$ cat src/rtl/scheduler_pkg.sv
// Shared scheduler types: port/width constants, dequeue FSM states, destination field encoder.
// The destination field in tuser holds 2 bits per port; port p is flagged at bit 2*p of the field.
package scheduler_pkg;

  localparam int NUM_PORTS = 5;
  localparam int DATA_W    = 256;
  localparam int KEEP_W    = DATA_W / 8;
  localparam int TUSER_W   = 128;
  localparam int DST_POS   = 24;
  localparam int SEL_W     = $clog2(NUM_PORTS);
  localparam int DST_W     = 2 * NUM_PORTS;

  typedef enum logic [1:0] {
    IDLE,
    POP,
    STREAM
  } state_e;

  function automatic logic [DST_W-1:0] dst_onehot(input logic [SEL_W-1:0] port);
    dst_onehot = DST_W'(1) << (2 * port);
  endfunction

endpackage

$ cat src/rtl/dequeue_agent_rr_arbiter.sv
// Combinational round-robin arbiter: grants the first requester at or above ptr_i, with wrap.
// No state; the caller owns and advances the pointer.
module rr_arbiter
  import scheduler_pkg::*;
#(
  parameter int N = NUM_PORTS,
  parameter int W = $clog2(N)
) (
  input  logic [N-1:0] req_i,
  input  logic [W-1:0] ptr_i,
  output logic [W-1:0] gnt_idx_o,
  output logic         gnt_vld_o
);

  logic [W-1:0] idx;

  // Scan from farthest to nearest offset so the requester closest to ptr_i wins.
  always_comb begin
    gnt_idx_o = '0;
    gnt_vld_o = 1'b0;
    idx       = '0;
    for (int i = N - 1; i >= 0; i--) begin
      idx = W'((int'(ptr_i) + i) % N);
      if (req_i[idx]) begin
        gnt_idx_o = idx;
        gnt_vld_o = 1'b1;
      end
    end
  end

endmodule

$ cat src/rtl/dequeue_agent.sv
// Dequeue agent: round-robin egress port pick, PIFO pop, then one whole packet streamed with tuser dest rewritten.
// Optional per-port packet counters on stat_pkt_cnt when DEQ_AGENT_STATS_EN is defined.
module dequeue_agent
  import scheduler_pkg::*;
(
  input  logic                 axis_aclk,
  input  logic                 axis_reset,
  input  logic [NUM_PORTS-1:0] s_axis_pifo_empty,
  input  logic [NUM_PORTS-1:0] s_axis_buffer_empty,
  input  logic [DATA_W-1:0]    s_axis_buffer_tdata,
  input  logic [KEEP_W-1:0]    s_axis_buffer_tkeep,
  input  logic [TUSER_W-1:0]   s_axis_buffer_tuser,
  input  logic                 s_axis_buffer_tlast,
  input  logic [NUM_PORTS-1:0] s_axis_port_pause,
  output logic [NUM_PORTS-1:0] m_axis_ctl_pifo_out_en,
  output logic [NUM_PORTS-1:0] m_axis_ctl_buffer_rd_en,
  output logic [SEL_W-1:0]     m_axis_ctl_buffer_sel,
  output logic [DATA_W-1:0]    m_axis_tdata,
  output logic [KEEP_W-1:0]    m_axis_tkeep,
  output logic [TUSER_W-1:0]   m_axis_tuser,
  output logic                 m_axis_tvalid,
  output logic                 m_axis_tlast,
  input  logic                 m_axis_tready
`ifdef DEQ_AGENT_STATS_EN
  ,
  output logic [32*NUM_PORTS-1:0] stat_pkt_cnt
`endif
);

  state_e               state_q;
  logic [SEL_W-1:0]     sel_q;
  logic [SEL_W-1:0]     rr_q;
  logic [NUM_PORTS-1:0] pifo_en_q;

  logic [NUM_PORTS-1:0] eligible;
  logic [SEL_W-1:0]     gnt_idx;
  logic                 gnt_vld;
  logic                 streaming;
  logic                 beat_vld;
  logic                 beat_acc;
  logic                 pkt_done;

  assign eligible  = ~s_axis_pifo_empty & ~s_axis_port_pause;
  assign streaming = (state_q == STREAM);
  assign beat_vld  = streaming & ~s_axis_buffer_empty[sel_q];
  assign beat_acc  = beat_vld & m_axis_tready;
  assign pkt_done  = beat_acc & s_axis_buffer_tlast;

  rr_arbiter #(.N(NUM_PORTS), .W(SEL_W)) u_arb (
    .req_i     (eligible),
    .ptr_i     (rr_q),
    .gnt_idx_o (gnt_idx),
    .gnt_vld_o (gnt_vld)
  );

  always_ff @(posedge axis_aclk) begin
    if (axis_reset) begin
      state_q   <= IDLE;
      sel_q     <= '0;
      rr_q      <= '0;
      pifo_en_q <= '0;
    end else begin
      pifo_en_q <= '0;
      case (state_q)
        IDLE: begin
          if (gnt_vld) begin
            sel_q     <= gnt_idx;
            pifo_en_q <= NUM_PORTS'(1) << gnt_idx;
            state_q   <= POP;
          end
        end
        POP: state_q <= STREAM;
        STREAM: begin
          if (pkt_done) begin
            rr_q    <= (sel_q == SEL_W'(NUM_PORTS - 1)) ? '0 : sel_q + SEL_W'(1);
            state_q <= IDLE;
          end
        end
        default: state_q <= IDLE;
      endcase
    end
  end

  assign m_axis_ctl_pifo_out_en = pifo_en_q;
  assign m_axis_ctl_buffer_sel  = sel_q;

  // Data path is a gated pass-through so every output reads zero outside STREAM.
  always_comb begin
    m_axis_tvalid           = beat_vld;
    m_axis_tdata            = '0;
    m_axis_tkeep            = '0;
    m_axis_tlast            = 1'b0;
    m_axis_tuser            = '0;
    m_axis_ctl_buffer_rd_en = beat_acc ? (NUM_PORTS'(1) << sel_q) : '0;
    if (streaming) begin
      m_axis_tdata                   = s_axis_buffer_tdata;
      m_axis_tkeep                   = s_axis_buffer_tkeep;
      m_axis_tlast                   = s_axis_buffer_tlast;
      m_axis_tuser                   = s_axis_buffer_tuser;
      m_axis_tuser[DST_POS +: DST_W] = dst_onehot(sel_q);
    end
  end

`ifdef DEQ_AGENT_STATS_EN
  logic [31:0] cnt_q [NUM_PORTS];

  always_ff @(posedge axis_aclk) begin
    if (axis_reset) begin
      for (int p = 0; p < NUM_PORTS; p++) cnt_q[p] <= '0;
    end else if (pkt_done) begin
      cnt_q[sel_q] <= cnt_q[sel_q] + 32'd1;
    end
  end

  always_comb begin
    stat_pkt_cnt = '0;
    for (int p = 0; p < NUM_PORTS; p++) stat_pkt_cnt[32*p +: 32] = cnt_q[p];
  end
`endif

endmodule

$ cat config.mk
export PLATFORM = asap7
export DESIGN_NAME = dequeue_agent
export DESIGN_NICKNAME = d
export VERILOG_FILES = /design/src/rtl/scheduler_pkg.sv /design/src/rtl/dequeue_agent_rr_arbiter.sv /design/src/rtl/dequeue_agent.sv
export SDC_FILE = /design/constraint.sdc
export NUM_CORES = 1
export LEC_CHECK = 0
export BUFFER_PORTS_ARGS = -buffer_cell BUFx2_ASAP7_75t_R
export CAP_MARGIN = 15
export CORE_AREA = 1 1 29 29.2
export CORNER = BC
export DETAILED_ROUTE_END_ITERATION = 8
export DIE_AREA = 0 0 30 30.2
export PLACE_DENSITY_LB_ADDON = 0.3
export RECOVER_POWER = 25
export SYNTH_ARGS = -nofsm -noshare
export SYNTH_HDL_FRONTEND = slang
export SYNTH_SLANG_ARGS = --single-unit
$ cat constraint.sdc
# times in ps, capacitances in fF
create_clock -name axis_aclk -period 270 [get_ports axis_aclk]
set_input_delay 54 -clock axis_aclk [delete_from_list [all_inputs] [get_ports axis_aclk]]
set_output_delay 54 -clock axis_aclk [all_outputs]
set_load 2 [all_outputs]
$ cat asap7_excerpts/config.mk
# From asap7/config.mk (excerpt)
# A value set with ?= is a default, which the design's own settings replace.
export DONT_USE_CELLS          = *x1p*_ASAP7* *xp*_ASAP7*
export DONT_USE_CELLS          += SDF* ICG*
export IO_PLACER_H             ?= M4
export IO_PLACER_V             ?= M5
export PLACE_DENSITY ?= 0.60
export MIN_ROUTING_LAYER       ?= M2
export MIN_CLK_ROUTING_LAYER   ?= M4
export MAX_ROUTING_LAYER       ?= M7
$ cat asap7_excerpts/tech.lef
# From asap7/lef/asap7_tech_1x_201209.lef (excerpt)
LAYER M1
  TYPE ROUTING ;
  DIRECTION VERTICAL ;
  PITCH 0.036 ;
  WIDTH 0.018 ;
END M1
LAYER M2
  TYPE ROUTING ;
  DIRECTION HORIZONTAL ;
  WIDTH 0.018 ;
  PITCH 0.045 0.036 ;
END M2
LAYER M3
  TYPE ROUTING ;
  DIRECTION VERTICAL ;
  PITCH 0.036 ;
  WIDTH 0.018 ;
END M3
LAYER M4
  TYPE ROUTING ;
  DIRECTION HORIZONTAL ;
  PITCH 0.048 ;
  WIDTH 0.024 ;
END M4
LAYER M5
  TYPE ROUTING ;
  DIRECTION VERTICAL ;
  PITCH 0.048 ;
  WIDTH 0.024 ;
END M5
LAYER M6
  TYPE ROUTING ;
  DIRECTION HORIZONTAL ;
  PITCH 0.064 ;
  WIDTH 0.032 ;
END M6
LAYER M7
  TYPE ROUTING ;
  DIRECTION VERTICAL ;
  PITCH 0.064 ;
  WIDTH 0.032 ;
  TYPE ROUTING ;
  DIRECTION VERTICAL ;
END M7
# From asap7/lef/asap7sc7p5t_28_R_1x_220121a.lef (excerpt)
SITE asap7sc7p5t
  CLASS CORE ;
  SIZE 0.054 BY 0.270 ;
END asap7sc7p5t
$ cat asap7_excerpts/setRC.tcl
# From asap7/setRC.tcl (excerpt)
# kohm/um and fF/um, for estimates until the routed wires are extracted.
set_layer_rc -layer M2 -resistance 4.62311E-02 -capacitance 1.84542E-01
set_layer_rc -layer M3 -resistance 3.63251E-02 -capacitance 1.53955E-01
set_layer_rc -layer M4 -resistance 2.03083E-02 -capacitance 1.89434E-01
set_layer_rc -layer M5 -resistance 1.93005E-02 -capacitance 1.71593E-01
set_layer_rc -layer M6 -resistance 1.18619E-02 -capacitance 1.76146E-01
set_layer_rc -layer M7 -resistance 1.25311E-02 -capacitance 1.47030E-01
set_wire_rc -signal -resistance 3.23151E-02 -capacitance 1.73323E-01
set_wire_rc -clock -resistance 5.13971E-02 -capacitance 1.44549E-01
$ cat asap7_excerpts/cells.lib
/* Excerpt of the cell library that the flow read, with its values unchanged. It holds, for a
   selection of cell families, the type with the most total area after synthesis of run 1. Some
   cells of the worst setup path after synthesis of run 1 are included. Some of that path's arcs
   have their delay table, with only the index points near the path's slews and loads. The other
   tables are samples, cut to their first index points. All files have the units and conditions of
   the first. Other cells, attributes and tables are omitted. */
/* asap7/lib/NLDM/asap7sc7p5t_INVBUF_RVT_FF_nldm_220122.lib.gz */
library (asap7sc7p5t_INVBUF_RVT_FF_nldm_211120) {
  delay_model : table_lookup;
  capacitive_load_unit (1,ff);
  leakage_power_unit : "1pW";
  time_unit : "1ps";
  voltage_unit : "1V";
  nom_temperature : 0;
  nom_voltage : 0.77;
  operating_conditions (PVT_0P77V_0C) {
    process : 1;
    temperature : 0;
    voltage : 0.77;
  }
  lu_table_template (delay_template_7x7_x1) {
    variable_1 : input_net_transition;
    variable_2 : total_output_net_capacitance;
  }
  power_lut_template (power_template_7x7_x1) {
    variable_1 : input_transition_time;
    variable_2 : total_output_net_capacitance;
  }
  cell (BUFx12f_ASAP7_75t_R) {
    area : 0.26244;
    pin (Y) {
      direction : output;
      function : "A";
      timing () {
        related_pin : "A";
        timing_sense : positive_unate;
        timing_type : combinational;
        cell_fall (delay_template_7x7_x1) {
          index_1 ("5, 10");
          index_2 ("5.76, 11.52");
          values ( \
            "12.252, 13.9989", \
            "13.8548, 15.603" \
          );
        }
      }
    }
    pin (A) {
      direction : input;
      capacitance : 2.60175;
      rise_capacitance : 2.60175;
      fall_capacitance : 2.59691;
    }
  }
  cell (BUFx2_ASAP7_75t_R) {
    area : 0.0729;
    leakage_power () {
      value : 86.9786;
    }
    pin (Y) {
      direction : output;
      function : "A";
      internal_power () {
        related_pin : "A";
        rise_power (power_template_7x7_x1) {
          index_1 ("5, 10");
          index_2 ("1.44, 2.88");
          values ( \
            "0.225307, 0.235589", \
            "0.218563, 0.227516" \
          );
        }
      }
    }
    pin (A) {
      direction : input;
      capacitance : 0.577042;
      rise_capacitance : 0.577042;
      fall_capacitance : 0.576706;
    }
  }
}
/* asap7/lib/NLDM/asap7sc7p5t_SIMPLE_RVT_FF_nldm_211120.lib.gz */
library (asap7sc7p5t_SIMPLE_RVT_FF_nldm_250407) {
  lu_table_template (delay_template_7x7) {
    variable_1 : input_net_transition;
    variable_2 : total_output_net_capacitance;
  }
  power_lut_template (power_template_7x7) {
    variable_1 : input_transition_time;
    variable_2 : total_output_net_capacitance;
  }
  cell (AND3x1_ASAP7_75t_R) {
    area : 0.08748;
    cell_leakage_power : 64.4823;
    leakage_power () {
      value : 64.4823;
    }
    pin (Y) {
      direction : output;
      function : "(A * B * C)";
      internal_power () {
        related_pin : "C";
        rise_power (power_template_7x7) {
          index_1 ("5, 10, 20");
          index_2 ("0.72, 1.44, 2.88");
          values ( \
            "0.362125, 0.371959, 0.383826", \
            "0.351447, 0.361175, 0.373079", \
            "0.34154, 0.347904, 0.358508" \
          );
        }
      }
    }
    pin (A) {
      direction : input;
      capacitance : 0.653322;
      rise_capacitance : 0.652422;
      fall_capacitance : 0.653322;
    }
    pin (B) {
      direction : input;
      capacitance : 0.612447;
      rise_capacitance : 0.612447;
      fall_capacitance : 0.601276;
    }
    pin (C) {
      direction : input;
      capacitance : 0.645417;
      rise_capacitance : 0.645417;
      fall_capacitance : 0.633478;
    }
  }
  cell (AND4x1_ASAP7_75t_R) {
    area : 0.10206;
    pin (Y) {
      direction : output;
      function : "(A * B * C * D)";
      timing () {
        related_pin : "B";
        timing_sense : positive_unate;
        timing_type : combinational;
        cell_fall (delay_template_7x7) {
          index_1 ("5, 10");
          index_2 ("0.72, 1.44");
          values ( \
            "10.9878, 12.9142", \
            "12.6618, 14.5908" \
          );
        }
      }
    }
    pin (A) {
      direction : input;
      capacitance : 0.65759;
      rise_capacitance : 0.656388;
      fall_capacitance : 0.65759;
    }
    pin (B) {
      direction : input;
      capacitance : 0.613859;
      rise_capacitance : 0.613859;
      fall_capacitance : 0.603316;
    }
    pin (C) {
      direction : input;
      capacitance : 0.612111;
      rise_capacitance : 0.612111;
      fall_capacitance : 0.600632;
    }
    pin (D) {
      direction : input;
      capacitance : 0.630056;
      rise_capacitance : 0.630056;
      fall_capacitance : 0.617848;
    }
  }
  cell (NAND2x1_ASAP7_75t_R) {
    area : 0.08748;
    cell_leakage_power : 73.0228;
    leakage_power () {
      value : 73.0228;
    }
    pin (Y) {
      direction : output;
      function : "(!A) + (!B)";
    }
    pin (A) {
      direction : input;
      capacitance : 1.07898;
      rise_capacitance : 1.07898;
      fall_capacitance : 1.04531;
    }
    pin (B) {
      direction : input;
      capacitance : 1.08055;
      rise_capacitance : 1.07894;
      fall_capacitance : 1.08055;
    }
  }
  cell (NOR3x1_ASAP7_75t_R) {
    area : 0.16038;
    pin (Y) {
      direction : output;
      function : "(!A * !B * !C)";
      timing () {
        related_pin : "C";
        timing_sense : negative_unate;
        timing_type : combinational;
        cell_rise (delay_template_7x7) {
          index_1 ("5, 10, 20");
          index_2 ("0.72, 1.44");
          values ( \
            "8.70998, 10.6374", \
            "9.84911, 11.7959", \
            "11.361, 13.5106" \
          );
        }
      }
    }
    pin (A) {
      direction : input;
      capacitance : 1.43523;
      rise_capacitance : 1.43523;
      fall_capacitance : 1.43052;
    }
    pin (B) {
      direction : input;
      capacitance : 1.39649;
      rise_capacitance : 1.34722;
      fall_capacitance : 1.39649;
    }
    pin (C) {
      direction : input;
      capacitance : 1.3572;
      rise_capacitance : 1.30257;
      fall_capacitance : 1.3572;
    }
  }
  cell (OR4x1_ASAP7_75t_R) {
    area : 0.10206;
    pin (Y) {
      direction : output;
      function : "(A) + (B) + (C) + (D)";
      timing () {
        related_pin : "C";
        timing_sense : positive_unate;
        timing_type : combinational;
        cell_fall (delay_template_7x7) {
          index_1 ("5, 10");
          index_2 ("2.88, 5.76");
          values ( \
            "32.5978, 40.5182", \
            "33.4832, 41.4054" \
          );
        }
      }
    }
    pin (A) {
      direction : input;
      capacitance : 0.65693;
      rise_capacitance : 0.65693;
      fall_capacitance : 0.65538;
    }
    pin (B) {
      direction : input;
      capacitance : 0.613645;
      rise_capacitance : 0.602144;
      fall_capacitance : 0.613645;
    }
    pin (C) {
      direction : input;
      capacitance : 0.612334;
      rise_capacitance : 0.599666;
      fall_capacitance : 0.612334;
    }
    pin (D) {
      direction : input;
      capacitance : 0.630443;
      rise_capacitance : 0.61667;
      fall_capacitance : 0.630443;
    }
  }
}
/* asap7/lib/NLDM/asap7sc7p5t_SEQ_RVT_FF_nldm_220123.lib */
library (asap7sc7p5t_SEQ_RVT_FF_nldm_220123) {
  lu_table_template (delay_template_7x7) {
    variable_1 : input_net_transition;
    variable_2 : total_output_net_capacitance;
  }
  cell (DFFHQNx1_ASAP7_75t_R) {
    area : 0.2916;
    leakage_power () {
      value : 150.698;
    }
    pin (QN) {
      direction : output;
      function : "IQN";
      timing () {
        related_pin : "CLK";
        timing_sense : non_unate;
        timing_type : rising_edge;
        cell_rise (delay_template_7x7) {
          index_1 ("5, 10, 20");
          index_2 ("0.72, 1.44, 2.88, 5.76");
          values ( \
            "33.7549, 37.0862, 42.5329, 51.6495", \
            "35.3278, 38.6193, 44.0722, 53.2093", \
            "37.8917, 41.225, 46.6707, 55.7888" \
          );
        }
      }
    }
    pin (CLK) {
      direction : input;
      capacitance : 0.52201;
      rise_capacitance : 0.517449;
      fall_capacitance : 0.52201;
    }
    pin (D) {
      direction : input;
      capacitance : 0.62135;
      rise_capacitance : 0.62135;
      fall_capacitance : 0.619256;
    }
    ff (IQN,IQNN) {
      clocked_on : "CLK";
      next_state : "!D";
    }
  }
}
---- Yosys cells after proc, flatten, opt, wreduce, memory -nomap -nowiden ----
Cells that the tools add are included.
word-level totals
  register bits ........................... 13
  bits in latches ......................... 0
  bits in writable memories ............... 0
  memory bits (read-only) ................. 0
  bits of input ports ..................... 435
  output and inout bits ................... 431
  memories kept ........................... 0
cells by class
  $add $sub $neg .......................... 5
  multipliers ............................. 0
  div/mod/pow operators ................... 5
  $lt $le $gt $ge ......................... 6
  equal/unequal tests ..................... 5
  shift operators ......................... 3
  multiplexer cells ....................... 31
  bitwise gates (word level) .............. 9
  reductions and logical operators ........ 5
operators with widths
  operator                 count
  $mux W256                1
  $mod A32 B4 Y32 const B  4
  $mux W128                1
  $mod A4 B4 Y32 const B   1
  $mux W32                 1
  $lt A3 B4 Y1 const B     6
  $bmux W1 S3              6
  $mux W3                  6
  $mux W1                  12
  $not A5 Y5               2
  $shl A1 B3 Y5 const A    2
  $shl A1 B4 Y10 const A   1
  $add A3 B2 Y4 const B    2
  $pmux W2 S3              1
  $reduce_and A2 Y1        3
  $and A5 B5 Y5            1
  $mux W5                  1
  $add A3 B1 Y4 const B    1
  $add A3 B3 Y4 const B    1
  $mux W2                  2
  $add A3 B1 Y3 const B    1
  $and A1 B1 Y1            3
  $eq A3 B3 Y1 const B     1
  $not A1 Y1               3
  other kinds (6)          6

---- Logic depth before layout (Yosys ltp) ----
Gate-level depths: netlist of run 1.
  word-level depth ........................ 11
  depth in mapped cells ................... 12
  mapped depth without buffers ............ 9

---- Hierarchy ----
A second synthesis of run 1 with hierarchy kept.
unflattened totals
  cell total of the unflattened synthesis .. 702
  area total of the unflattened synthesis .. 64.750 sq um
by module, submodules not included
  module         instances  cells each  area each (sq um)  seq. area each (sq um)
  dequeue_agent  1          597         53.625             3.791
  rr_arbiter     1          105         11.125             0.000

---- Worst setup path before layout of run 1 ----
Ideal clock, no wire load.
  kind .................................... register -> register
  from .................................... reg rr_q[2]
  to ...................................... reg pifo_en_q[1] (netlist: m_axis_ctl_pifo_out_en[1])
  library setup time ...................... 14.9 ps
  data arrival time ....................... 248.4 ps
  data required time ...................... 255.1 ps
  slack ................................... 6.7 ps
  stages on the path, launching flop included .. 12
  cells stage by stage .................... DFFHQNx1 -> BUFx12f -> INVx8 -> BUFx12f -> OA211x2 -> OR4x1 -> OA33x2 -> OR4x1 -> AND4x1 -> OA211x2 -> BUFx6f -> NOR3x1
on the way
  word-level cells in the longest chain between the ends .. 11
ends and longest elaborated chain
  what                               line                            RTL
  start, declared                    dequeue_agent.sv:32             logic [SEL_W-1:0] rr_q;
  start signal, assigned             dequeue_agent.sv:75             rr_q <= (sel_q == SEL_W'(NUM_PORTS - 1)) ? '0 : sel_q + SEL_W'(1);
  $add A3 B3 Y4                      dequeue_agent_rr_arbiter.sv:23  idx = W'((int'(ptr_i) + i) % N);
  $mod A32 B4 Y32                    dequeue_agent_rr_arbiter.sv:23
  $bmux W1 S3                        dequeue_agent_rr_arbiter.sv:24  if (req_i[idx]) begin
  $mux W1 (not written as such)      dequeue_agent_rr_arbiter.sv:24
  $mux W1 (5 in series)              dequeue_agent_rr_arbiter.sv:24
  $not A1 Y1 (no source line)        n/a
  $reduce_or A3 Y1 (no source line)  n/a
  end signal, assigned               dequeue_agent.sv:68             pifo_en_q <= NUM_PORTS'(1) << gnt_idx;
  end, declared                      dequeue_agent.sv:33             logic [NUM_PORTS-1:0] pifo_en_q;
Several ways; a longest one is shown, not always the timed one. The select of a mux whose other input is x is not followed.
A chain may end at the register's enable or synchronous reset.

---- Worst setup path in the final report of run 1 ----
  from .................................... reg state_q[0]
  to ...................................... out m_axis_tdata[160]
on the way
  word-level cells in the longest chain between the ends .. 2
ends and longest elaborated chain
  what                    line                 RTL
  start, declared         dequeue_agent.sv:30  state_e state_q;
  start signal, assigned  dequeue_agent.sv:58  state_q <= IDLE;
  start signal, assigned  dequeue_agent.sv:69  state_q <= POP;
  start signal, assigned  dequeue_agent.sv:72  POP: state_q <= STREAM;
  $eq A2 B2 Y1            dequeue_agent.sv:44  assign streaming = (state_q == STREAM);
  $mux W256               dequeue_agent.sv:95  if (streaming) begin
  end, declared           dequeue_agent.sv:18  output logic [DATA_W-1:0] m_axis_tdata,
Every way passes these cells.

---- Use of the excerpt's cells after synthesis of run 1 ----
instances and area
  library cell                   count  total area (sq um)
  AND3x1                         424    37.092
  BUFx2                          102    7.436
  DFFHQNx1                       13     3.791
  NAND2x1                        20     1.750
  AND4x1                         8      0.816
  OR4x1                          8      0.816
  BUFx12f                        2      0.525
  NOR3x1                         2      0.321
  types not in the excerpt (35)  131    13.880
  all cells                      710    66.426

---- Worst setup path after synthesis of run 1, arc by arc ----
Ideal clock, no wire load.
start of the path
  kind .................................... register -> register
  clock arrival at the launching flip-flop .. 0.0 ps
arcs
  library cell  timing arc  edges       slew at the input (ps)  fanout  load capacitance (fF)  arc delay (ps)  output arrival (ps)
  DFFHQNx1      CLK->QN     rise->rise  0.0                     1       2.60                   39.9            39.9
  BUFx12f       A->Y        rise->rise  24.3                    10      12.56                  18.7            58.6
  INVx8         A->Y        rise->fall  11.4                    8       7.44                   6.9             65.5
  BUFx12f       A->Y        fall->fall  8.0                     10      7.54                   13.8            79.2
  OA211x2       C->Y        fall->fall  7.4                     1       0.61                   26.2            105.4
  OR4x1         C->Y        fall->fall  9.2                     3       3.03                   33.7            139.2
  OA33x2        B1->Y       fall->fall  21.4                    1       0.61                   26.8            166.0
  OR4x1         B->Y        fall->fall  9.8                     1       0.60                   24.2            190.1
  AND4x1        B->Y        fall->fall  9.4                     1       0.54                   12.0            202.1
  OA211x2       A1->Y       fall->fall  5.6                     1       1.33                   22.3            224.4
  BUFx6f        A->Y        fall->fall  11.0                    5       5.05                   14.9            239.3
  NOR3x1        C->Y        fall->rise  7.7                     1       0.62                   9.1             248.4
at the end point
  data arrival time ....................... 248.4 ps
  data required time ...................... 255.1 ps
  slack ................................... 6.7 ps

==> impl.org, run 1 <==
** Run status
- The run finished, with violations left.
- The checks that failed: negative setup slack.

** Floorplan
- Initial standard-cell utilization of the core :: under 10%
- Cell Rows :: roughly 100
- Chip Width :: about 30 um
- Die footprint :: roughly 900 sq um
- Die outline height :: roughly 30 um
- Core outline area :: between 700 and 800 sq um
- For this design the top-level I/O count stands at around 870.

** Place
- Cell Area, Placed :: 132 sq um
- Port Buffer Count :: 850
- Placed Instances :: approximately 1.8k
- Detailed placement finished with a half-perimeter wire length of 5.31 mm.
- Routability-driven placement finished with a final weighted congestion of a little under 0.7.

** Clocking
- Maximum number of buffers from clock root to sink :: 2
- Number of H-tree branching levels :: 1
- The clock reaches the later pin of the worst-skew pair after between 30 and 40 ps.
- In this run, CTS created clock tree buffers numbering 3.
- Root buffer selected by CTS :: BUFx8_ASAP7_75t_R
- CTS sink cnt :: 13
- Clk slew on worst S/H paths :: between 9 and 10 ps
- TritonCTS clock tree :: built

** Detailed routing
- DRT M2 WL :: around 1.8 mm
- Count of vias placed by the detailed router :: between 10k and 15k
- Ratio of routed vias to standard cells :: 6.46
- The detail route stage leaves a number of antenna-violating nets equal to 0.
- The first detailed-routing pass took 4 iterations.
- After the first detailed-routing iteration, the DRC count stood at around 340.
- After detailed routing, the total wire length is about 5.9 mm.
- Summed over all nets, wire length on M4 after detailed routing comes to ~980 um.
- For this run, design rule violations remaining after detail routing come to 0.
- The routed design uses about 2.2 mm of M3 wire.
- The highest layer touched by signal routing is M6.
- Final routed wire length divided by cell count :: between 3 and 4 um

** Layout
- Relative area change from synthesis to final layout :: 102%
- After filler insertion, the fill cell instance count of the layout stands at roughly 3.6k.
- Fin area :: 134 sq um
- Of the cells placed in the final design, the portion with a size suffix greater than 1 is between 60 and 70%.
- In the final design database the tool counted around 1.9k nets.
- Final instance count without filler cells :: 1764
- Antenna cells :: 0

** Timing
- Final number of hold-violating endpoints :: 0
- Max-slew violation count :: 0
- For the pin with the worst max-slew slack, the measured transition is a little over 100 ps.
- Highest clock rate :: approximately 3600 MHz
- Setup violations remaining at the end of the flow were counted as 25.
- The worst pin sits at a relative slew slack of 68.0%.
- Final period util :: 103%
- Setup repair after global routing missed its margin :: yes
- Smallest setup slack after layout :: -8.91 ps
- Layout Skew :: roughly 0.92 ps
- Subtracting the final worst setup slack from the clock period gives 279 ps.
- Setup total negative slack on the finished layout was measured at -119 ps.

** Global route
- Congestion Overflow GR :: 0
- Largest net degree at the start of global routing :: 84
- All-Layer GR Usage :: around 7%
- Wire length of the first global-routing pass :: approximately 7.6 mm
- Number of global-route vias before repair :: roughly 11k

** Synthesis
- In the synthesized netlist, the number of instances is slightly above 700.
- In the synthesized netlist the async set-or-reset flop fraction comes to 0%.
- In this run the cell area of the synthesized design comes to ~66 sq um.
- After synthesis, the mean cell area works out to 0.0936 sq um.
- For this run, the number of Yosys warnings is 1.
- Predominant post-synthesis flop cell :: DFFHQNx1_ASAP7_75t_R
- Register area share after synthesis :: between 5 and 6%
- Synthesis instantiated between 40 and 50 different standard cells from the library.
- Synthesis inferred 13 register bits.

** Critical path
- Top Family by Delay on Critical Path :: buffers and inverters
- Crit-path max FO :: a little under 70
- The worst setup path is captured at a primary output.
- The worst setup path is launched from a flip-flop.
- Bufs and invs on worst path :: 3
- Data on the critical path is required at its endpoint by 216 ps.
- In this design, the stage delay of the slowest critical-path cell is roughly 50 ps.
- The signal on the critical path passes through BUFx3 > BUFx10 > AND3x1 > BUFx2.
- The critical path is of the reg2out type.
- At the worst endpoint, the arrival time is ~220 ps.
- The slowest stage of the critical path belongs to the cell DFFHQNx3_ASAP7_75t_R.

** Job
- Max-cap check violation count :: 0

** Power and ir drop
- Leakage :: about 93 nW
- Cell area power density :: a little under 10000 nW/um^2
- Total chip power :: 0.00132 W
- The worst-case IR drop observed on VDD is 2930 uV.

** Worst hold path
- Path type of the worst min-delay path :: in2reg
-- cell families after synthesis --
logic type               share of synthesized area [%]
buffers and inverters                             15.0
adder cells (fa/ha/maj)                          0.198
AO/OA/AOI/OAI                                     9.64
AND/OR/NAND/NOR                                   68.0
flip-flops                                        5.71
XOR/XNOR                                          1.45
other                                           0.0658
-- metrics by stage --
stage / worst slack [ps] / utilization (%) / hold slack [ps]
global route: -2.10 / 17.1 / 33.1
finish: -8.91 / 17.1 / 32.3
global placement: 3.65 / 16.9 / 54.1
floorplan: 6.72 / - / 49.3
detailed placement: 3.13 / 16.9 / 54.3
CTS: 0.445 / 17.0 / 32.5
-- timing repair --
| action | 4_1_cts | 5_1_grt |
|---|---|---|
| endpoints found under the hold margin | 0 | 0 |
| gates resized for setup | 2 | 13 |
| cloned | 0 | 1 |
| hold buffers | 0 | 0 |
| setup buffers | 2 | 4 |
| setup endpoints to repair | 3 | 205 |
| pin swaps | 3 | 3 |
-- flip-flops by register name (all words and copies together) (netlist names) --
signal	cells
m_axis_ctl_pifo_out_en	5
m_axis_ctl_buffer_sel	3
rr_q	3
state_q	2
-- area by class of cell --
cell class                      instances  area (sq um)  area share (%)
Tap cell                              261          7.61            5.67
Clock buffer                            4         0.598           0.446
Tie cell                                5         0.219           0.163
Sequential cell                        13          3.85            2.87
Timing Repair Buffer                  897          68.2            50.8
Multi-Input combinational cell        565          52.6            39.2
Inverter                               19          1.05           0.783
-- layer usage --
| metal | track usage, % | up-vias |
|---|---|---|
| M7 | 0 | - |
| M6 | 0 | 0 |
| M5 | 6.29 | 2 |
| M4 | 4.99 | 533 |
| M3 | 11.5 | 1267 |
| M2 | 13.1 | 5458 |
| M1 | - | 4144 |
-- final timing paths --
check | startpoint | endpoint | slack (ps) | cells past startpoint
setup / recovery | state_q[0]$_SDFFE_PP0P_ | m_axis_tdata[160] | -9 | 4
hold / removal | axis_reset | rr_q[2]$_SDFFE_PP0P_ | 32 | 2
setup reg to reg | rr_q[2]$_SDFFE_PP0P_ | m_axis_ctl_buffer_sel[0]$_SDFFE_PP0P_ | 10 | 10
hold reg to reg | m_axis_ctl_buffer_sel[2]$_SDFFE_PP0P_ | m_axis_ctl_buffer_sel[2]$_SDFFE_PP0P_ | 55 | 2
-- cells in the mapped netlist (3+ instances only) --
master / instances / share of area [%]
AND2x2_ASAP7_75t_R: 9 / 1.2
AND3x1_ASAP7_75t_R: 424 / 56
AND4x1_ASAP7_75t_R: 8 / 1.2
AO21x1_ASAP7_75t_R: 6 / 0.79
BUFx2_ASAP7_75t_R: 102 / 11
BUFx3_ASAP7_75t_R: 3 / 0.40
BUFx6f_ASAP7_75t_R: 4 / 0.88
DFFHQNx1_ASAP7_75t_R: 13 / 5.7
INVx1_ASAP7_75t_R: 15 / 0.99
NAND2x1_ASAP7_75t_R: 20 / 2.6
NAND3x1_ASAP7_75t_R: 4 / 0.97
NOR2x1_ASAP7_75t_R: 12 / 1.6
OA211x2_ASAP7_75t_R: 15 / 2.6
OA21x2_ASAP7_75t_R: 7 / 1.1
OAI21x1_ASAP7_75t_R: 4 / 0.70
OAI22x1_ASAP7_75t_R: 3 / 0.66
OR2x2_ASAP7_75t_R: 6 / 0.79
OR3x1_ASAP7_75t_R: 13 / 1.7
OR4x1_ASAP7_75t_R: 8 / 1.2
XNOR2x2_ASAP7_75t_R: 4 / 0.97
-- cell usage in the layout, fill, tap and decap left out, drive strengths merged --
master | netlist | final
AND2 | 9 | 9
AND3 | 425 | 425
AND4 | 9 | 9
AO21 | 6 | 6
AO211 | 1 | 1
AO221 | 1 | 1
AO31 | 1 | 1
AO32 | 2 | 2
AOI21 | 2 | 2
AOI211 | 2 | 2
AOI22 | 1 | 1
AOI221 | 1 | 1
BUF | 112 | 901
DFFHQN | 13 | 13
INV | 19 | 19
MAJ | 1 | 1
NAND2 | 20 | 20
NAND3 | 4 | 4
NOR2 | 12 | 12
NOR3 | 2 | 2
OA21 | 7 | 7
OA211 | 15 | 15
OA22 | 1 | 1
OA31 | 2 | 2
OA33 | 1 | 1
OAI21 | 4 | 4
OAI22 | 3 | 3
OR2 | 6 | 6
OR3 | 13 | 13
OR4 | 8 | 8
TIELO | 1 | 5
XNOR2 | 4 | 4
XOR2 | 2 | 2
-- power by group --
| part | leakage [nW] | internal (W) | switching (W) |
|---|---|---|---|
| registers | 2.29 | 0.0000874 | 0.00000818 |
| clock network | 0.500 | 0.0000550 | 0.0000271 |
| logic | 89.9 | 0.000533 | 0.000612 |
| total | 92.7 | 0.000676 | 0.000648 |
(Power assumes the default switching activity.)
==> run 2: changes to the inputs <==
HOLD_SLACK_MARGIN = 15.0   (was default)
PLACE_DENSITY_LB_ADDON = default   (was 0.3)
==> run 2 against run 1 <==
The run now ends clean. Clock-buffer cell count did not move. Die area did not move. Critical path depth did not move. Cell count barely moved. Cell area fell by 0.50%. Sequential share of layout area barely moved.
==> impl.org, run 2 (same netlist as run 1, synthesis figures left out) <==
** Run status
- Outcome :: finished clean (was finished with violations)

** Timing
- The number of setup violations in the final report is 0 (was 25).
- Max-slew violation count :: 0 (unchanged)
- Setup tns final :: 0 ps (was -119 ps)
- The setup skew after layout came to 0.723 ps (was 0.915 ps).
- Setup repair after global routing missed its margin: yes (unchanged).
- Smallest setup slack after layout :: 1.95 ps (was -8.91 ps)
- The number of failing hold endpoints at the final stage came to 0 (unchanged).
- The achievable clock frequency was 3730 MHz (was 3590 MHz).
- The part of the cycle the worst path needs is 99.3% (was 103%).
- Final worst path period need :: 268 ps (was 279 ps)
- Slew at the pin closest to its max-slew limit :: 97.1 ps (was 102 ps)
- Worst slew margin :: 69.7% (was 68.0%)

** Critical path
- The critical path launch point is state_q[0]$_SDFFE_PP0P_ (unchanged).
- Kind of end point of the critical path :: primary output (unchanged)
- The endpoint of the most critical register-to-register path is m_axis_ctl_buffer_sel[2]$_SDFFE_PP0P_ (was m_axis_ctl_buffer_sel[0]$_SDFFE_PP0P_).
- Category of the worst setup path launch point :: flip-flop (unchanged)
- Crit-path max FO :: 62 (was 69)
- The length in cells of the worst reg-to-reg path was 10 (unchanged).
- Internal reg-to-reg setup slack :: 6 ps (was 10 ps)
- Capturing instance or port of the critical path :: m_axis_tuser[60] (was m_axis_tdata[160])
- Required time of the critical path :: 216 ps (about the same)
- Critical Path AT :: 214 ps (was 225 ps)
- The category of the critical setup timing path was reg2out (unchanged).
- The startpoint of the worst-slack reg-to-reg timing path is rr_q[2]$_SDFFE_PP0P_ (unchanged).

** Power and ir drop
- Cell area power density :: 9890 nW/um^2 (was 9860 nW/um^2)
- Leakage :: 92.3 nW (was 92.7 nW)
- The post-route total power was 0.00132 W (about the same).
- The worst ir drop on vdd came to 2870 uV (was 2930 uV).

** Detailed routing
- The detailed-route vias per instance was 6.53 (was 6.46).
- The count of unresolved DRC violations after routing is 0 (unchanged).
- The first-pass detailed-route iteration total was 4 (unchanged).
- Count of vias placed by the detailed router :: 11.5k (was 11.4k)
- The initial detailed-routing violation count was 355 (was 341).
- The routed wire length is 7.12 mm (was 5.92 mm).
- The number of antenna-violating nets in the routed design is 0 (unchanged).
- Final routed wire length divided by cell count :: 4.04 um (was 3.35 um)

** Clocking
- CTS sink cnt :: 13 (unchanged)
- The clock tree from TritonCTS is built (unchanged).
- The clock edge transition at the registers on the reported setup and hold paths came to 9 ps (was 10 ps).
- The H-tree depth is 1 (unchanged).
- The insertion delay of the later-clocked pin in the worst-skew pair was 33 ps (about the same).
- Maximum number of buffers from clock root to sink :: 2 (unchanged)
- Clock buffer count from CTS :: 3 (unchanged)
- Root buffer selected by CTS :: BUFx8_ASAP7_75t_R (unchanged)

** Global route
- All-Layer GR Usage :: 8.74% (was 7.13%)
- The largest net degree at the start of global routing was 93 (was 84).
- Number of global-route vias before repair :: 10.4k (was 10.9k)
- The overflow left after global routing was 0 (unchanged).
- Wire length of the first global-routing pass :: 8.78 mm (was 7.63 mm)

** Layout
- Most used cells in the layout excluding fill and tap cells :: 847 x BUFx2_ASAP7_75t_R, 424 x AND3x1_ASAP7_75t_R, 31 x BUFx3_ASAP7_75t_R, 20 x NAND2x1_ASAP7_75t_R (was 852 x BUFx2_ASAP7_75t_R, 424 x AND3x1_ASAP7_75t_R, 24 x BUFx3_ASAP7_75t_R, 20 x NAND2x1_ASAP7_75t_R, 15 x OA211x2_ASAP7_75t_R)
- Share of final-layout standard cells stronger than drive strength 1 :: 63.9% (about the same)
- The antenna diode count is 0 (unchanged).
- The flip-flop count of the largest register after layout is 5 (unchanged).
- The final-stage net count is 1938 (was 1939).
- The most frequent standard cell in the layout excluding fill and tap cells is BUFx2_ASAP7_75t_R (unchanged).
- Relative area change from synthesis to final layout :: 101% (was 102%)
- Fin area :: 133 sq um (was 134 sq um)
- Layout fillers :: 3524 (was 3557)

** Floorplan
- Core outline area :: 785 sq um (unchanged)
- The number of top-level pins was 866 (unchanged).
- Die footprint :: 906 sq um (unchanged)
- The width of the die came to 30 um (unchanged).
- Initial standard-cell utilization of the core :: 8.46% (unchanged)
- Cell Rows :: 104 (unchanged)
- Die outline height :: 30.2 um (unchanged)

** Place
- The instance area after placement was 132 sq um (about the same).
- Detailed placer's ending HPWL :: 6.54 mm (was 5.31 mm)
- Setup Slack @ Placement :: 3.57 ps (was 3.13 ps)
- The weighted congestion reported at the end of routability-driven placement is 0.634 (was 0.677).
- The total of buffers placed on input and output ports is 850 (unchanged).

** Worst hold path
- The path class of the lowest-slack min-delay path was in2reg (unchanged).

** Job
- The number of maximum-capacitance violations came to 0 (unchanged).
run 2: cell count changes in the layout (fill, tap and decap cells not counted):
cell                change
BUFx3_ASAP7_75t_R       +7
BUFx10_ASAP7_75t_R      -4
BUFx24_ASAP7_75t_R      -1
BUFx6f_ASAP7_75t_R      +3
BUFx2_ASAP7_75t_R       -5
BUFx4_ASAP7_75t_R       -1
run 2: metal layers:
layer | global-route usage (%) | wire length, um | vias up
M7 | 0 | 0 | -
M6 | 0 | 0 | 0
M1 | - | - | 4142
M2 | 14.4 | 2030 | 5514
M3 | 14.2 | 2610 | 1359
M5 | 5.85 | 887 | 2
M4 | 9.54 | 1600 | 496
run 2: area by class of cell:
cell class | instances | area [sq um] | area share, %
clock buffers | 4 | 0.598 | 0.448
repair buffers | 896 | 67.5 | 50.6
tie cells | 5 | 0.219 | 0.164
multi-input cells | 565 | 52.6 | 39.4
well taps | 261 | 7.61 | 5.70
flip-flops and latches | 13 | 3.85 | 2.88
inverters | 19 | 1.05 | 0.786
run 2: per-stage QoR:
step / util [%] / hold WS (ps) / instances
2_1_floorplan: - / 49.3 / 714
3_3_place_gp: 16.9 / 48.8 / 1757
3_5_place_dp: 16.9 / 48.8 / 1757
4_1_cts: 17.0 / 32.4 / 1763
5_1_grt: 17.0 / 33.6 / 1763
6_report: 17.0 / 33.4 / 1763
run 2: critical path: stages, from the launching register on:
cell,delay (ps)
DFFHQNx3_ASAP7_75t_R,51
BUFx4f_ASAP7_75t_R,26
BUFx12f_ASAP7_75t_R,25
AND3x1_ASAP7_75t_R,28
BUFx2_ASAP7_75t_R,19
run 2: worst min path at each step:
stage	start	end	slack (ps)	depth (start not counted)
2_1_floorplan	axis_reset	rr_q[2]$_SDFFE_PP0P_	49	1
3_3_place_gp	m_axis_ctl_buffer_sel[2]$_SDFFE_PP0P_	m_axis_ctl_buffer_sel[2]$_SDFFE_PP0P_	49	1
3_5_place_dp	m_axis_ctl_buffer_sel[2]$_SDFFE_PP0P_	m_axis_ctl_buffer_sel[2]$_SDFFE_PP0P_	49	1
4_1_cts	axis_reset	rr_q[2]$_SDFFE_PP0P_	32	2
5_1_grt	axis_reset	rr_q[2]$_SDFFE_PP0P_	34	2
6_report	axis_reset	rr_q[2]$_SDFFE_PP0P_	33	2
run 2: power by group:
group / internal [W] / switching, W / total [W] / leakage (nW)
Clock: 0.0000549 / 0.0000261 / 0.0000811 / 0.500
Combinational: 0.000518 / 0.000624 / 0.00114 / 89.5
Sequential: 0.0000874 / 0.00000923 / 0.0000967 / 2.29
Total: 0.000661 / 0.000659 / 0.00132 / 92.3
run 2: what timing repair did:
action / CTS / global route
setup endpoints to repair: 3 / 26
pin swaps: 3 / 2
setup buffers: 2 / 0
cloned: 0 / 0
gates resized for setup: 1 / 9
hold buffers: 0 / 0
==> run 3: changes to the inputs <==
CORE_AREA = 1.2 1.2 28.4 28.6   (was 1 1 29 29.2)
CTS_CLUSTER_DIAMETER = 30   (was default)
DIE_AREA = 0 0 29.6 29.8   (was 0 0 30 30.2)
==> run 3 against run 2 <==
Cell count unchanged. Non-clock buffer count increased by 10. Maximum frequency up 0.45%. Critical path type unchanged. Die area shrank 2.6%. Flip-flop and latch count did not move. Wire length rose by 1.0%. Power rose by 0.39%. First-iteration DRC count down 26%. Setup slack better by 1.2 ps.
==> impl.org, run 3 (same netlist as run 1, synthesis figures left out) <==
** Run status
- Outcome: finished clean (unchanged).

** Floorplan
- Die outline height :: 29.8 um (was 30.2 um)
- Initial standard-cell utilization of the core :: 9.08% (was 8.46%)
- The number of top-level pins was 866 (unchanged).
- The placeable core region came to 732 sq um (was 785 sq um).
- Chip Width :: 29.6 um (was 30 um)
- Die footprint :: 882 sq um (was 906 sq um)
- Cell Rows :: 100 (was 104)

** Power and ir drop
- The power share of the combinational group is 86.6% (was 86.5%).
- Leakage :: 92.1 nW (was 92.3 nW)
- The internal power consumption was 0.000659 W (was 0.000661 W).
- Peak ir drop on the vdd network :: 2950 uV (was 2870 uV)
- The switching component of the power is 0.000666 W (was 0.000659 W).
- The power per cell area is 9930 nW/um^2 (was 9890 nW/um^2).
- The switching part of the total power is 50.2% (was 49.9%).
- Total chip power :: 0.00133 W (was 0.00132 W)
- The part of the total power dissipated in sequential elements came to 7.3% (about the same).
- The clock share of power was 6.1% (about the same).

** Place
- Port Buffer Count :: 850 (unchanged)
- The weighted congestion reported at the end of routability-driven placement is 0.589 (was 0.634).
- Detailed placer's ending HPWL :: 6.59 mm (was 6.54 mm)

** Timing
- Setup tns final :: 0 ps (unchanged)
- Final worst path period need :: 267 ps (was 268 ps)
- The number of failing hold endpoints at the final stage was 0 (unchanged).
- The final max-slew violation count was 0 (unchanged).
- Slew at the pin closest to its max-slew limit :: 117 ps (was 97.1 ps)
- The number of setup violations in the final report came to 0 (unchanged).
- The setup skew after layout is 0.815 ps (was 0.723 ps).
- Final period util :: 98.8% (was 99.3%)
- Worst slew margin :: 63.3% (was 69.7%)
- Setup repair after global routing missed its margin :: no (was yes)
- The achievable clock frequency came to 3750 MHz (was 3730 MHz).

** Detailed routing
- The number of vias after detailed routing came to 11.4k (was 11.5k).
- Post-route ant nets :: 0 (unchanged)
- Ratio of routed vias to standard cells :: 6.49 (was 6.53)
- First-pass DRT Iterations :: 4 (unchanged)
- Initial DRC Count :: 263 (was 355)
- Wirelength, routed :: 7.19 mm (was 7.12 mm)
- The per-cell routed wire length came to 4.08 um (was 4.04 um).
- The count of unresolved DRC violations after routing is 0 (unchanged).

** Layout
- Number of flip-flops under the largest register name :: 5 (unchanged)
- The fraction of final layout cells with drive strength greater than 1 came to 64.2% (was 63.9%).
- Most used cells in the layout excluding fill and tap cells :: 854 x BUFx2_ASAP7_75t_R, 423 x AND3x1_ASAP7_75t_R, 38 x BUFx3_ASAP7_75t_R, 20 x NAND2x1_ASAP7_75t_R, 15 x OA211x2_ASAP7_75t_R (was 847 x BUFx2_ASAP7_75t_R, 424 x AND3x1_ASAP7_75t_R, 31 x BUFx3_ASAP7_75t_R, 20 x NAND2x1_ASAP7_75t_R)
- Final Core Density :: 18.2% (was 17.0%)
- The synthesis-to-finish area growth came to 101% (about the same).
- The number of filler cells placed in the layout came to 3359 (was 3524).
- The antenna diode count was 0 (unchanged).
- Number of nets in the final layout :: 1948 (was 1938)
- The most frequent standard cell in the layout excluding fill and tap cells was BUFx2_ASAP7_75t_R (unchanged).

** Critical path
- The startpoint of the worst-slack reg-to-reg timing path is rr_q[0]$_SDFFE_PP0P_ (was rr_q[2]$_SDFFE_PP0P_).
- Internal reg-to-reg setup slack :: 5 ps (was 6 ps)
- Largest stage delay on the critical path :: 50 ps (was 51 ps)
- The critical path data arrival time came to 213 ps (was 214 ps).
- Cell chain of the critical path :: BUFx6f > BUFx6f > AND3x1 > BUFx2 (was BUFx4f > BUFx12f > AND3x1 > BUFx2)
- Category of the worst setup path launch point :: flip-flop (unchanged)
- The cell family contributing the most delay on the critical path was buffers and inverters (unchanged).
- Kind of end point of the critical path :: primary output (unchanged)
- Most used cell, CP :: BUFx6f_ASAP7_75t_R
- The endpoint of the most critical register-to-register path is m_axis_ctl_buffer_sel[0]$_SDFFE_PP0P_ (was m_axis_ctl_buffer_sel[2]$_SDFFE_PP0P_).
- The length in cells of the worst reg-to-reg path came to 9 (was 10).
- The largest fanout on the critical path came to 65 (was 62).
- The required time reported for the critical path endpoint is 216 ps (about the same).
- The category of the critical setup timing path is reg2out (unchanged).
- Cell with the largest stage delay on the worst path :: DFFHQNx3_ASAP7_75t_R (unchanged)
- Bufs and invs on worst path :: 3 (unchanged)

** Worst hold path
- Worst Min Path Start :: axis_reset (unchanged)
- Min-Delay Endpoint :: rr_q[2]$_SDFFE_PP0P_ (unchanged)
- The path class of the lowest-slack min-delay path was in2reg (unchanged).
- The cell depth of the worst min-delay path is 2 (unchanged).

** Global route
- The via count of the first global-routing pass was 10.3k (was 10.4k).
- The wire length of the first global-routing pass came to 8.93 mm (was 8.78 mm).
- The largest net degree at the start of global routing was 66 (was 93).
- The overflow left after global routing is 0 (unchanged).
- The total track usage is 9.01% (was 8.74%).

** Clocking
- Clock buffer count from CTS :: 3 (unchanged)
- Worst skew pair latency :: 33 ps (about the same)
- Maximum number of buffers from clock root to sink :: 2 (unchanged)
- Clk slew on worst S/H paths :: 9 ps (about the same)
- TritonCTS clock tree :: built (unchanged)
- Number of H-tree branching levels :: 1 (unchanged)
- The hold buffer count at cts is 0 (unchanged).
- CTS sink cnt :: 13 (unchanged)
- The CTS root buffer is BUFx8_ASAP7_75t_R (unchanged).

** Job
- Max-cap check violation count :: 0 (unchanged)
==> run 3: cell types whose count changed in the layout (fill, tap and decap cells not counted) <==
cell	change
BUFx2_ASAP7_75t_R	+7
BUFx3_ASAP7_75t_R	+7
BUFx6f_ASAP7_75t_R	-2
AND3x1_ASAP7_75t_R	-1
AND3x2_ASAP7_75t_R	+1
BUFx10_ASAP7_75t_R	+1
BUFx12f_ASAP7_75t_R	-1
BUFx24_ASAP7_75t_R	-1
BUFx4f_ASAP7_75t_R	-1
==> run 3: layout make-up <==
cell class	count	area, sq um	area share [%]
Timing Repair Buffer	906	67.7	50.8
Multi-Input combinational cell	565	52.7	39.5
Tap cell	251	7.32	5.49
Sequential cell	13	3.85	2.88
Inverter	19	1.05	0.787
Clock buffer	4	0.598	0.448
Tie cell	5	0.219	0.164
==> run 3: routing by layer <==
layer | part of all wire (%) | wire length [um] | global-route usage (%)
M2 | 29 | 2060 | 15.5
M3 | 35 | 2540 | 13.8
M4 | 21 | 1520 | 8.66
M5 | 15 | 1070 | 7.69
M6 | 0.15 | 11 | 0.146
M7 | 0 | 0 | 0
==> run 3: worst register-to-register path, stage delays in order, from the launching register on <==
cell and delay, ps:
DFFHQNx1_ASAP7_75t_R 38, BUFx6f_ASAP7_75t_R 20, XNOR2x2_ASAP7_75t_R 38, AND3x1_ASAP7_75t_R 15
OR4x1_ASAP7_75t_R 33, OA33x2_ASAP7_75t_R 28, OR4x1_ASAP7_75t_R 25, AND4x1_ASAP7_75t_R 13
OA211x2_ASAP7_75t_R 30, OAI22x1_ASAP7_75t_R 14
==> run 3: how the worst max path moves through the flow <==
| stage | startpoint | slack, ps | end | depth (start not counted) |
|---|---|---|---|---|
| after detailed placement | s_axis_pifo_empty[3] | 3 | m_axis_ctl_buffer_sel[0]$_SDFFE_PP0P_ | 10 |
| after CTS | m_axis_ctl_buffer_sel[1]$_SDFFE_PP0P_ | 0.009 | m_axis_ctl_buffer_rd_en[0] | 7 |
| after global placement | s_axis_port_pause[3] | 3 | m_axis_ctl_buffer_sel[0]$_SDFFE_PP0P_ | 10 |
| final | state_q[0]$_SDFFE_PP0P_ | 3 | m_axis_tuser[102] | 4 |
| after floorplan | rr_q[2]$_SDFFE_PP0P_ | 7 | m_axis_ctl_pifo_out_en[1]$_SDFF_PP0_ | 11 |
| after global routing | state_q[1]$_SDFFE_PP0P_ | 0.6 | m_axis_tdata[44] | 6 |
==> run 3: timing repair <==
action,CTS,global route
endpoints found under the setup margin,3,9
gates resized for setup,1,6
setup buffers,4,5
pin swaps,2,3
==> run 3: stage by stage <==
step | std cells | cell area, sq um | hold slack [ps] | setup slack [ps]
floorplan | 714 | 66.6 | 49.3 | 6.72
global placement | 1750 | 132 | 43.2 | 3.27
detailed placement | 1750 | 132 | 44.2 | 2.72
CTS | 1758 | 133 | 31.9 | 0.00909
global route | 1763 | 133 | 33.7 | 0.560
finish | 1763 | 133 | 33.4 | 3.16
==> run 3: power groups by stage <==
stage                     Sequential (W)  Combinational (W)  Clock (W)
after floorplan                0.0000906           0.000704          0
after global placement         0.0000985            0.00115          0
after detailed placement       0.0000981            0.00115          0
after CTS                      0.0000967            0.00116  0.0000802
after global routing           0.0000966            0.00120  0.0000825
final                          0.0000962            0.00115  0.0000808
